==> src/rtl/vga_timing.sv <==
// Free-running raster generator: pixel coordinates, sync pulses and blanking, all registered and aligned.
// Define VGA_TIMING_FRAME_CNT_EN to build the 8-bit frame counter; otherwise frame_cnt is tied to zero.
module vga_timing #(
    parameter int H_ACTIVE = 640,
    parameter int H_FP     = 16,
    parameter int H_SYNC   = 96,
    parameter int H_BP     = 48,
    parameter int V_ACTIVE = 480,
    parameter int V_FP     = 10,
    parameter int V_SYNC   = 2,
    parameter int V_BP     = 33,
    parameter int SYNC_POL = 0
) (
    input  logic       clk,
    input  logic       rst_n,
    input  logic       ena,
    output logic [9:0] x,
    output logic [9:0] y,
    output logic       hsync,
    output logic       vsync,
    output logic       display_on,
    output logic       frame_tick,
    output logic [7:0] frame_cnt
);

    localparam int H_TOTAL = H_ACTIVE + H_FP + H_SYNC + H_BP;
    localparam int V_TOTAL = V_ACTIVE + V_FP + V_SYNC + V_BP;

    localparam logic [9:0] H_LAST     = 10'(H_TOTAL - 1);
    localparam logic [9:0] V_LAST     = 10'(V_TOTAL - 1);
    localparam logic [9:0] H_ACT      = 10'(H_ACTIVE);
    localparam logic [9:0] V_ACT      = 10'(V_ACTIVE);
    localparam logic [9:0] HS_FIRST   = 10'(H_ACTIVE + H_FP);
    localparam logic [9:0] HS_LAST    = 10'(H_ACTIVE + H_FP + H_SYNC - 1);
    localparam logic [9:0] VS_FIRST   = 10'(V_ACTIVE + V_FP);
    localparam logic [9:0] VS_LAST    = 10'(V_ACTIVE + V_FP + V_SYNC - 1);
    localparam logic       SYNC_ACT   = (SYNC_POL != 0);

    logic [9:0] r_x;
    logic [9:0] r_y;
    logic       r_hsync;
    logic       r_vsync;
    logic       r_display_on;

    logic       w_x_last;
    logic       w_y_last;
    logic [9:0] w_x_nxt;
    logic [9:0] w_y_nxt;
    logic       w_hs_win;
    logic       w_vs_win;
    logic       w_disp_nxt;

    assign w_x_last = (r_x == H_LAST);
    assign w_y_last = (r_y == V_LAST);

    always_comb begin
        w_x_nxt = r_x;
        w_y_nxt = r_y;
        if (ena) begin
            if (w_x_last) begin
                w_x_nxt = 10'd0;
                w_y_nxt = w_y_last ? 10'd0 : r_y + 10'd1;
            end else begin
                w_x_nxt = r_x + 10'd1;
            end
        end
    end

    // Qualifiers are decoded from the next position so they land in the same cycle as the coordinate.
    assign w_hs_win   = (w_x_nxt >= HS_FIRST) && (w_x_nxt <= HS_LAST);
    assign w_vs_win   = (w_y_nxt >= VS_FIRST) && (w_y_nxt <= VS_LAST);
    assign w_disp_nxt = (w_x_nxt < H_ACT) && (w_y_nxt < V_ACT);

    always_ff @(posedge clk or negedge rst_n) begin
        if (!rst_n) begin
            r_x          <= 10'd0;
            r_y          <= 10'd0;
            r_hsync      <= ~SYNC_ACT;
            r_vsync      <= ~SYNC_ACT;
            r_display_on <= 1'b1;
        end else begin
            r_x          <= w_x_nxt;
            r_y          <= w_y_nxt;
            r_hsync      <= w_hs_win ? SYNC_ACT : ~SYNC_ACT;
            r_vsync      <= w_vs_win ? SYNC_ACT : ~SYNC_ACT;
            r_display_on <= w_disp_nxt;
        end
    end

    assign x          = r_x;
    assign y          = r_y;
    assign hsync      = r_hsync;
    assign vsync      = r_vsync;
    assign display_on = r_display_on;
    assign frame_tick = ena & w_x_last & w_y_last;

`ifdef VGA_TIMING_FRAME_CNT_EN
    logic [7:0] r_frame_cnt;

    always_ff @(posedge clk or negedge rst_n) begin
        if (!rst_n) begin
            r_frame_cnt <= 8'd0;
        end else if (frame_tick) begin
            r_frame_cnt <= r_frame_cnt + 8'd1;
        end
    end

    assign frame_cnt = r_frame_cnt;
`else
    assign frame_cnt = 8'd0;
`endif

endmodule

==> config.mk <==
export PLATFORM = ihp-sg13g2
export DESIGN_NAME = vga_timing
export DESIGN_NICKNAME = d
export VERILOG_FILES = /design/src/rtl/vga_timing.sv
export SDC_FILE = /design/constraint.sdc
export NUM_CORES = 1
export LEC_CHECK = 0
export BUFFER_PORTS_ARGS = -buffer_cell sg13g2_buf_2
export CORE_UTILIZATION = 47
export CTS_BUF_LIST = sg13g2_buf_8
export CTS_CLUSTER_DIAMETER = 50
export DETAILED_ROUTE_END_ITERATION = 12
export HOLD_SLACK_MARGIN = 0.15
export PLACE_DENSITY = 0.73
export SLEW_MARGIN = 20
export SYNTH_ARGS = -nofsm -noshare
export SYNTH_HDL_FRONTEND = slang
export SYNTH_SLANG_ARGS = --single-unit
==> constraint.sdc <==
create_clock -name clk -period 1.4 [get_ports clk]
set_input_delay 0.14 -clock clk [delete_from_list [all_inputs] [get_ports clk]]
set_output_delay 0.14 -clock clk [all_outputs]
set_load 0.005 [all_outputs]
==> results.yml, run 1 <==
status:
  status: "complete, no violations"
hold_path:
  whs_path_depth: 2
  hold_class: "in -> reg"
power:
  peakVddDrop_uv: 6760
  p_leak_nw: 140
  seqPwrFrac: 0.624
  fin_total_pwr_w: 0.00176
  netSwitchingPower_w: 0.000354
  clockPowerShare: 0.238
  swShare: 0.201
  powerDensity_mw_per_mm2: 654
  p_comb_frac: 0.138
  intPower_w: 0.00140
setup_path:
  r2r-end: "vsync"
  endpoint: "frame_tick"
  crit_required_ns: 1.26
  end_kind: "output port"
  startpoint: "x[7]"
  start_kind: "flop"
  cpPeakStageDelay_ns: 0.22
  path_cells: "nor2_1 -> nand3_1 -> nand2b_1 -> nor3_1 -> buf_2"
  regToRegSetupSlack_ns: 0.09
  crit_type: "reg -> out"
  slowest_stage: "dfrbpq_1"
  crit_fanout: 5
  r2r_start: "x[0]"
  crit_arrival_ns: 1.18
  r2r_cells: 7
timing:
  max_clock_freq_mhz: 755
  rsz0062_at_grt: "yes"
  period_minus_slack_ns: 1.32
  setup_viol: 0
  relSlewSlack: 0.915
  final_max_slew_viol_count: 0
  post-route-period-util: 0.946
  finClkSkew_ns: 0.00231
  holdWs_ns: 0.173
  hold_violations: 0
  drv_fanout: 0
  worst_slack_ns: 0.0751
  worst_slew_pin_slew_ns: 0.213
placement:
  dp_hpwl_um: 3290
  finalWeightedCongestion: 0.478
  preCtsSetupSlack_ns: 0.0370
  port_buffers: 26
global_route:
  grt_start_max_net_pins: 9
  overflow: 0
  grt_antenna_before_repair: 0
  busiest_layer: "Metal2"
  metal3_usage: 0.0862
  grt_pass1_vias: 1093
  grt_pass1_wl_um: 6850
  metal2_usage: 0.156
  use_metal4: 0
  grtUsageTotal: 0.0583
layout:
  area.sequential_mm2: 0.00113
  fillers: 259
  fin_nets: 181
  drive_above_1_share: 0.209
  n_antenna_cell: 0
  final_util: 0.571
  multiInputGateArea_mm2: 0.00101
  area_growth_pct: 18.6
route:
  dr.pass1.iters: 4
  routedWlPerCell_um: 23.2
  vias_per_cell: 5.83
  wirelength_um: 4100
  via_count: 1032
  drc_errors: 0
  detail-route-antenna-nets: 0
  drt_iter0_drc: 58
floorplanning:
  start_util: 0.482
  dieArea_mm2: 0.0109
  core_mm2: 0.00470
  die_w_um: 104
  die_h_um: 104
  taps: 0
  rows: 18
  io_pins: 35
clocking:
  clockBufferDepth: 2
  cts_tree: "built"
  cts-root-buf: "buf_8"
  cts_buffers: 5
  htreeDepth: 2
  clk_pin_slew_worst_paths_ns: 0.03
  clk_latency_ns: 0.14
  clock-sinks: 23
yosys:
  yosysTopAreaCellShare: 0.497
  netlist_area_mm2: 0.00227
  ys_warn_count: 1
  synth_flop_cell: "dfrbpq_1"
  yosysMostFrequentCell: "dfrbpq_1"
  synthTopCellsByCount: "dfrbpq_1 (23), nand2_1 (11), nor2_1 (11)"
  ys_seq_area_frac: 0.497
  netlist_top_cells_area: "dfrbpq_1 (50%), xnor2_1 (5.1%), xor2_1 (3.8%), nand2_1 (3.5%), nor2_1 (3.5%)"
  synth_area_per_cell_um2: 16.3
  synth_cells: 139
  ys_ff_latch: 23
  synth_cell_types: 30
  yosys.area.top_type: "dfrbpq_1"
job:
  cap_viol_max_count: 0
==> metrics by stage <==
stage	std cells	TNS [ns]	cell area, um^2
2_1_floorplan	146	0	2320
3_3_place_gp	170	0	2540
3_5_place_dp	170	0	2540
4_1_cts	176	0	2660
5_1_grt	177	-0.0123	2690
6_report	177	0	2690
==> cells by family (layout without fill, tap and decap cells) <==
family | count (synthesis) | count (layout) | synth area share
muxes | 1 | 1 | 0.00801
DFF | 23 | 23 | 0.497
xor gates and xnor gates | 14 | 14 | 0.0897
buffers and inverters | 19 | 50 | 0.0544
AOI/OAI and AO/OA | 18 | 18 | 0.0784
other | 1 | 8 | 0.00320
and+or+nand+nor | 63 | 63 | 0.269
==> routing by layer <==
metal	wire length (um)	share of wire
Metal5	0	0
Metal4	107	0.026
Metal3	1810	0.44
Metal2	2190	0.53
==> worst min path at each step <==
stage | startpoint | end | slack (ns)
floorplan | ena | x[0] | 0.22
global placement | x[2] | x[2] | 0.28
detailed placement | x[2] | x[2] | 0.30
CTS | ena | x[0] | 0.17
global route | ena | x[0] | 0.19
finish | ena | x[0] | 0.17
==> power groups by stage <==
| stage | combinational [W] | sequential (W) | clock (W) |
|---|---|---|---|
| global placement | 0.000236 | 0.00110 | 0 |
| CTS | 0.000246 | 0.00110 | 0.000431 |
| floorplan | 0.000129 | 0.00109 | 0 |
| finish | 0.000242 | 0.00110 | 0.000419 |
| global route | 0.000280 | 0.00111 | 0.000455 |
| detailed placement | 0.000243 | 0.00111 | 0 |
==> cell usage in the layout (no fill, tap or decap), drive strengths merged, types with 5 or more instances in the layout <==
master / synthesis / final
nor3: 5 / 5
and2: 5 / 5
nor2: 11 / 11
xnor2: 8 / 8
dfrbpq: 23 / 23
o21ai: 6 / 6
xor2: 6 / 6
buf: 10 / 40
nand2: 11 / 11
tielo: 1 / 8
and4: 5 / 5
nand3: 8 / 8
a21oi: 7 / 7
inv: 9 / 10
==> critical path, delay by kind of cell, from the launching register on <==
kind	cells	cell delay, ns
flops	1	0.22
simple gates	4	0.69
buf+inv	1	0.13
==> layout make-up <==
class / instances / area share
clock buffer: 5 / 0.0439
sequential: 23 / 0.419
clock inverter: 1 / 0.00203
multi-input combinational: 96 / 0.377
inverter: 9 / 0.0182
tie: 8 / 0.0216
timing repair buffer: 35 / 0.118
==> registers in the layout, summed over array words and instances (netlist names) <==
signal and cells:
display_on 1, y 10, x 10, vsync 1
hsync 1
==> repair_timing <==
action                                  4_1_cts  5_1_grt
gates resized for setup                       0        1
setup buffers                                 0        1
hold buffers                                  0        0
endpoints found under the setup margin        0        3
Power figures use the tool's default switching activity.
==> inputs of run 2 (changes only) <==
--- a/config.mk
+++ b/config.mk
@@ -5,6 +5,7 @@
 export SDC_FILE = /design/constraint.sdc
 export NUM_CORES = 1
 export LEC_CHECK = 0
+export ABC_AREA = 1
 export BUFFER_PORTS_ARGS = -buffer_cell sg13g2_buf_2
 export CORE_UTILIZATION = 47
 export CTS_BUF_LIST = sg13g2_buf_8
==> run 2 against run 1 <==
Effect of this change:
- flip-flop and latch count did not move
- critical path depth rose by 1
- sequential power rose by 10%
- clock power rose by 1%
- count of clock-buffer cells in the layout did not move
- hold slack got worse by 0.0035 ns
- wire length fell by 1.7%
- largest power group unchanged
- via count rose by 0.39%
- power rose by 20%
- maximum frequency rose by 3.3%
- clock skew fell by 0.0013 ns
==> results.yml, run 2 <==
hold_path:
  min_to: "x[0]"
  hold_class: "in -> reg"
  holdCritStartpoint: "ena"
  whs_path_depth: 2
layout:
  mostFrequentLayoutCells: "buf_2 (26), dfrbpq_1 (23), inv_1 (21)"
  drive_above_1_share: 0.244
  finalInstanceArea_mm2: 0.00269
  n_antenna_cell: 0
  area_growth_pct: 21.9
  fin_nets: 197
  fillers: 238
  layout_commonest_cell: "buf_2"
global_route:
  grt_pass1_vias: 1091
  grt_antenna_before_repair: 0
  grtUsageTotal: 0.0574
  grt_start_max_net_pins: 9
  overflow: 0
  grt_pass1_wl_um: 6710
yosys:
  synth_area_per_cell_um2: 14.9
  yosysTopAreaCellShare: 0.512
  ys_ff_latch: 23
  synthTopCellsByCount: "dfrbpq_1 (23), inv_1 (21), nand2_1 (20), nor2_1 (20), nand3_1 (10)"
  ys_warn_count: 1
  netlist_area_mm2: 0.00220
  synth_flop_cell: "dfrbpq_1"
  synth_cell_types: 24
  netlist_top_cells_area: "dfrbpq_1 (51%), nand2_1 (6.6%), nor2_1 (6.6%), inv_1 (5.2%), xnor2_1 (4.6%)"
  yosysMostFrequentCell: "dfrbpq_1"
  synth_cells: 148
  yosys.area.top_type: "dfrbpq_1"
  ys_seq_area_frac: 0.512
placement:
  placed_area_mm2: 0.00247
  port_buffers: 26
  finalWeightedCongestion: 0.502
  dp_hpwl_um: 3250
setup_path:
  path_cells: "nand3_1 -> nor3_2 -> nand4_1 -> buf_1 -> nor2_1 -> buf_2"
  crit_fanout: 4
  r2r-end: "hsync"
  cp_num_buf_inv: 2
  crit_required_ns: 1.26
  r2r_cells: 9
  crit_type: "reg -> out"
  crit_arrival_ns: 1.14
  cpPeakStageDelay_ns: 0.22
  end_kind: "output port"
  regToRegSetupSlack_ns: 0.14
  slowest_stage: "dfrbpq_1"
  critical_path.top_delay_family: "simple AND/OR/NAND/NOR gates"
  start_kind: "flop"
  r2r_start: "x[0]"
status:
  status: "complete, no violations"
floorplanning:
  die_w_um: 103
  rows: 17
  start_util: 0.503
  core_mm2: 0.00438
  die_h_um: 103
  dieArea_mm2: 0.0107
  io_pins: 35
  taps: 0
route:
  routedWlPerCell_um: 20.9
  via_count: 1036
  drt_iter0_drc: 81
  vias_per_cell: 5.37
  wirelength_um: 4040
  wl_metal2_um: 2260
  detail-route-antenna-nets: 0
  dr.pass1.iters: 4
  highest_layer: "Metal4"
  dr_wl_metal3_um: 1630
  drc_errors: 0
  route.metal4.wl_um: 146
clocking:
  clock-sinks: 23
  clk_latency_ns: 0.14
  cts_tree: "built"
  cts-root-buf: "buf_8"
  clk_pin_slew_worst_paths_ns: 0.03
  htreeDepth: 2
  cts_buffers: 5
  clockBufferDepth: 2
timing:
  final_max_slew_viol_count: 0
  relSlewSlack: 0.908
  setup_viol: 0
  timing.setup.tns_ns: 0
  drv_fanout: 0
  post-route-period-util: 0.916
  max_clock_freq_mhz: 780
  period_minus_slack_ns: 1.28
  worst_slew_pin_slew_ns: 0.230
  finClkSkew_ns: 0.00103
  hold_violations: 0
job:
  cap_viol_max_count: 0
power:
  powerDensity_mw_per_mm2: 787
  peakVddDrop_uv: 8040
  p_leak_nw: 120
run 2: worst max path at each step:
stage          startpoint          to  slack [ns]  depth (start not counted)
3_3_place_gp         x[0]  display_on        0.19                          9
2_1_floorplan        x[0]  display_on        0.28                          9
6_report             x[0]  frame_tick        0.12                          6
4_1_cts              x[0]  frame_tick        0.04                          6
3_5_place_dp         x[0]  display_on        0.08                          9
5_1_grt              x[0]       hsync       -0.02                          8
run 2: power by group:
part           internal (W)  switching, W
logic              0.000230      0.000249
registers           0.00111     0.0000994
clock network      0.000265      0.000159
run 2: repair_timing:
item,4_1_cts,5_1_grt
hold buffers,0,0
endpoints found under the hold margin,0,0
setup endpoints to repair,0,5
setup buffers,0,8
gates resized for setup,0,2
run 2: cell type report:
cell class	instances	area, um^2	share of cell area
clock buffers	5	118	0.0439
multi-input cells	94	893	0.332
inverters	22	123	0.0459
clock inverters	1	5.44	0.00203
tie cells	8	58.1	0.0216
flip-flops and latches	23	1130	0.420
repair buffers	40	361	0.134
run 2: worst reg2reg max path, stage by stage (launching register included):
cell and delay [ns]:
dfrbpq_1 0.22, nand2_2 0.08, nor2b_2 0.08, nand4_1 0.21
nor3_2 0.16, nand2_1 0.10, nand2_1 0.05, nor2b_2 0.10
nand2_1 0.08, nor2_1 0.06
run 2: logic make-up after synthesis:
kind of cell | synth area share
AO/OA/AOI/OAI | 0.0288
XOR/XNOR | 0.0527
buffers and inverters | 0.0815
flip-flops | 0.512
multiplexers | 0.00824
other | 0.00329
AND/OR/NAND/NOR | 0.314
run 2: per-layer routing:
metal / vias to the layer above / global-route usage
Metal5: - / 0
Metal4: 0 / 0.00273
Metal1: 558 / -
Metal3: 31 / 0.0811
Metal2: 447 / 0.156
run 2: per-stage QoR:
stage	power (W)	instances	setup slack (ns)	utilization	hold slack (ns)
after floorplan	0.00149	155	0.280	-	0.219
after global placement	0.00169	179	0.190	0.565	0.292
after detailed placement	0.00171	179	0.0789	0.565	0.296
after CTS	0.00214	185	0.0389	0.593	0.170
after global routing	0.00225	193	-0.0248	0.613	0.168
final	0.00211	193	0.118	0.613	0.170
==> inputs of run 3 (changes only) <==
--- a/config.mk
+++ b/config.mk
@@ -13,6 +13,7 @@
 export DETAILED_ROUTE_END_ITERATION = 12
 export HOLD_SLACK_MARGIN = 0.15
 export PLACE_DENSITY = 0.73
+export RECOVER_POWER = 25
 export SLEW_MARGIN = 20
 export SYNTH_ARGS = -nofsm -noshare
 export SYNTH_HDL_FRONTEND = slang
==> run 3 against run 2 <==
Effect of this change:
- critical endpoint unchanged
- flip-flop and latch count unchanged
- sequential share of layout area about the same
- register-to-register slack about the same
==> results.yml, run 3 (synthesis gave the netlist of run 2 again) <==
setup_path:
  r2r_cells: 9
  r2r_start: "x[0]"
  crit_arrival_ns: 1.14
  start_kind: "flop"
  end_kind: "output port"
  crit_type: "reg -> out"
  regToRegSetupSlack_ns: 0.14
  slowest_stage: "dfrbpq_1"
  cpPeakStageDelay_ns: 0.22
  crit_required_ns: 1.26
  crit_fanout: 4
  r2r-end: "hsync"
  path_cells: "nand3_1 -> nor3_2 -> nand4_1 -> buf_1 -> nor2_1 -> buf_2"
layout:
  n_antenna_cell: 0
  multiInputGateArea_um2: 893
  drive_above_1_share: 0.238
  mostFrequentLayoutCells: "buf_2 (25), dfrbpq_1 (23), inv_1 (21)"
  fin_cells: 193
  fin_nets: 197
  area.sequential_mm2: 0.00113
  area_growth_pct: 21.8
  finalInstanceArea_mm2: 0.00268
  layout_commonest_cell: "buf_2"
  fillers: 238
clocking:
  clockBufferDepth: 2
  cts_tree: "built"
  clk_latency_ns: 0.14
  clock-sinks: 23
  cts_buffers: 5
  cts-root-buf: "buf_8"
  clk_pin_slew_worst_paths_ns: 0.03
  htreeDepth: 2
route:
  wl_metal2_um: 2260
  dr_wl_metal3_um: 1630
  via_count: 1036
  drt_iter0_drc: 81
  dr.pass1.iters: 4
  routedWlPerCell_um: 20.9
  detail-route-antenna-nets: 0
  drc_errors: 0
  wirelength_um: 4030
  route.metal4.wl_um: 146
  vias_per_cell: 5.37
global_route:
  grt_start_max_net_pins: 9
  grtUsageTotal: 0.0574
  grt_pass1_vias: 1091
  overflow: 0
  grt_antenna_before_repair: 0
  grt_pass1_wl_um: 6710
floorplanning:
  rows: 17
  core_mm2: 0.00438
  start_util: 0.503
  io_pins: 35
  die_h_um: 103
  dieArea_mm2: 0.0107
  taps: 0
  die_w_um: 103
job:
  cap_viol_max_count: 0
placement:
  dp.cells: 179
  finalWeightedCongestion: 0.502
  placed_area_mm2: 0.00247
  dp_hpwl_um: 3250
  port_buffers: 26
timing:
  hold_violations: 0
  period_minus_slack_ns: 1.28
  relSlewSlack: 0.908
  timing.setup.tns_ns: 0
  holdWs_ns: 0.170
  worst_slew_pin_slew_ns: 0.230
  finClkSkew_ns: 0.00103
  max_clock_freq_mhz: 780
  setup_viol: 0
  final_max_slew_viol_count: 0
  post-route-period-util: 0.916
  drv_fanout: 0
hold_path:
  hold_class: "in -> reg"
  min_to: "x[0]"
  holdCritStartpoint: "ena"
  whs_path_depth: 2
power:
  powerDensity_mw_per_mm2: 787
  peakVddDrop_uv: 8040
  fin_total_pwr_w: 0.00211
  p_leak_nw: 120
status:
  status: "complete, no violations"
[run 3: cell count changes in the layout (fill, tap and decap cells not counted)]
cell and change:
buf_2 -1, buf_1 +1
[run 3: report_power, final]
group | internal, W | total (W) | switching, W
clock network | 0.000265 | 0.000424 | 0.000159
logic | 0.000230 | 0.000479 | 0.000249
registers | 0.00111 | 0.00121 | 0.0000994
total | 0.00161 | 0.00211 | 0.000508
[run 3: how the worst max path moves through the flow]
| stage | startpoint | endpoint | slack (ns) | cells past startpoint |
|---|---|---|---|---|
| floorplan | x[0] | display_on | 0.28 | 9 |
| CTS | x[0] | frame_tick | 0.04 | 6 |
| global route | x[0] | hsync | -0.02 | 8 |
| global placement | x[0] | display_on | 0.19 | 9 |
| finish | x[0] | frame_tick | 0.12 | 6 |
| detailed placement | x[0] | display_on | 0.08 | 9 |
[run 3: cell type report]
type | instances | share of cell area
flip-flops and latches | 23 | 0.420
multi-input cells | 94 | 0.333
repair buffers | 40 | 0.134
inverters | 22 | 0.0460
clock buffers | 5 | 0.0439
tie cells | 8 | 0.0216
clock inverters | 1 | 0.00203
[run 3: metrics by stage]
step,utilization,setup slack (ns)
5_1_grt,0.613,-0.0248
3_5_place_dp,0.565,0.0789
6_report,0.613,0.118
4_1_cts,0.593,0.0389
2_1_floorplan,-,0.280
3_3_place_gp,0.565,0.190
[run 3: critical path, delay by kind of cell, from the launching register on]
| kind | cells | cell delay, ns |
|---|---|---|
| flops | 1 | 0.22 |
| buf+inv | 2 | 0.20 |
| simple gates | 4 | 0.57 |
[run 3: routing by layer]
| metal | vias to the layer above | GRT usage | part of all wire |
|---|---|---|---|
| Metal5 | - | 0 | 0 |
| Metal4 | 0 | 0.00273 | 0.036 |
| Metal2 | 447 | 0.156 | 0.56 |
| Metal3 | 31 | 0.0811 | 0.40 |
| Metal1 | 558 | - | - |
[run 3: timing repair]
item	CTS	global route
hold buffers	0	0
endpoints found under the setup margin	0	5
resized for setup	0	2
hold endpoints to repair	0	0
setup buffers	0	8
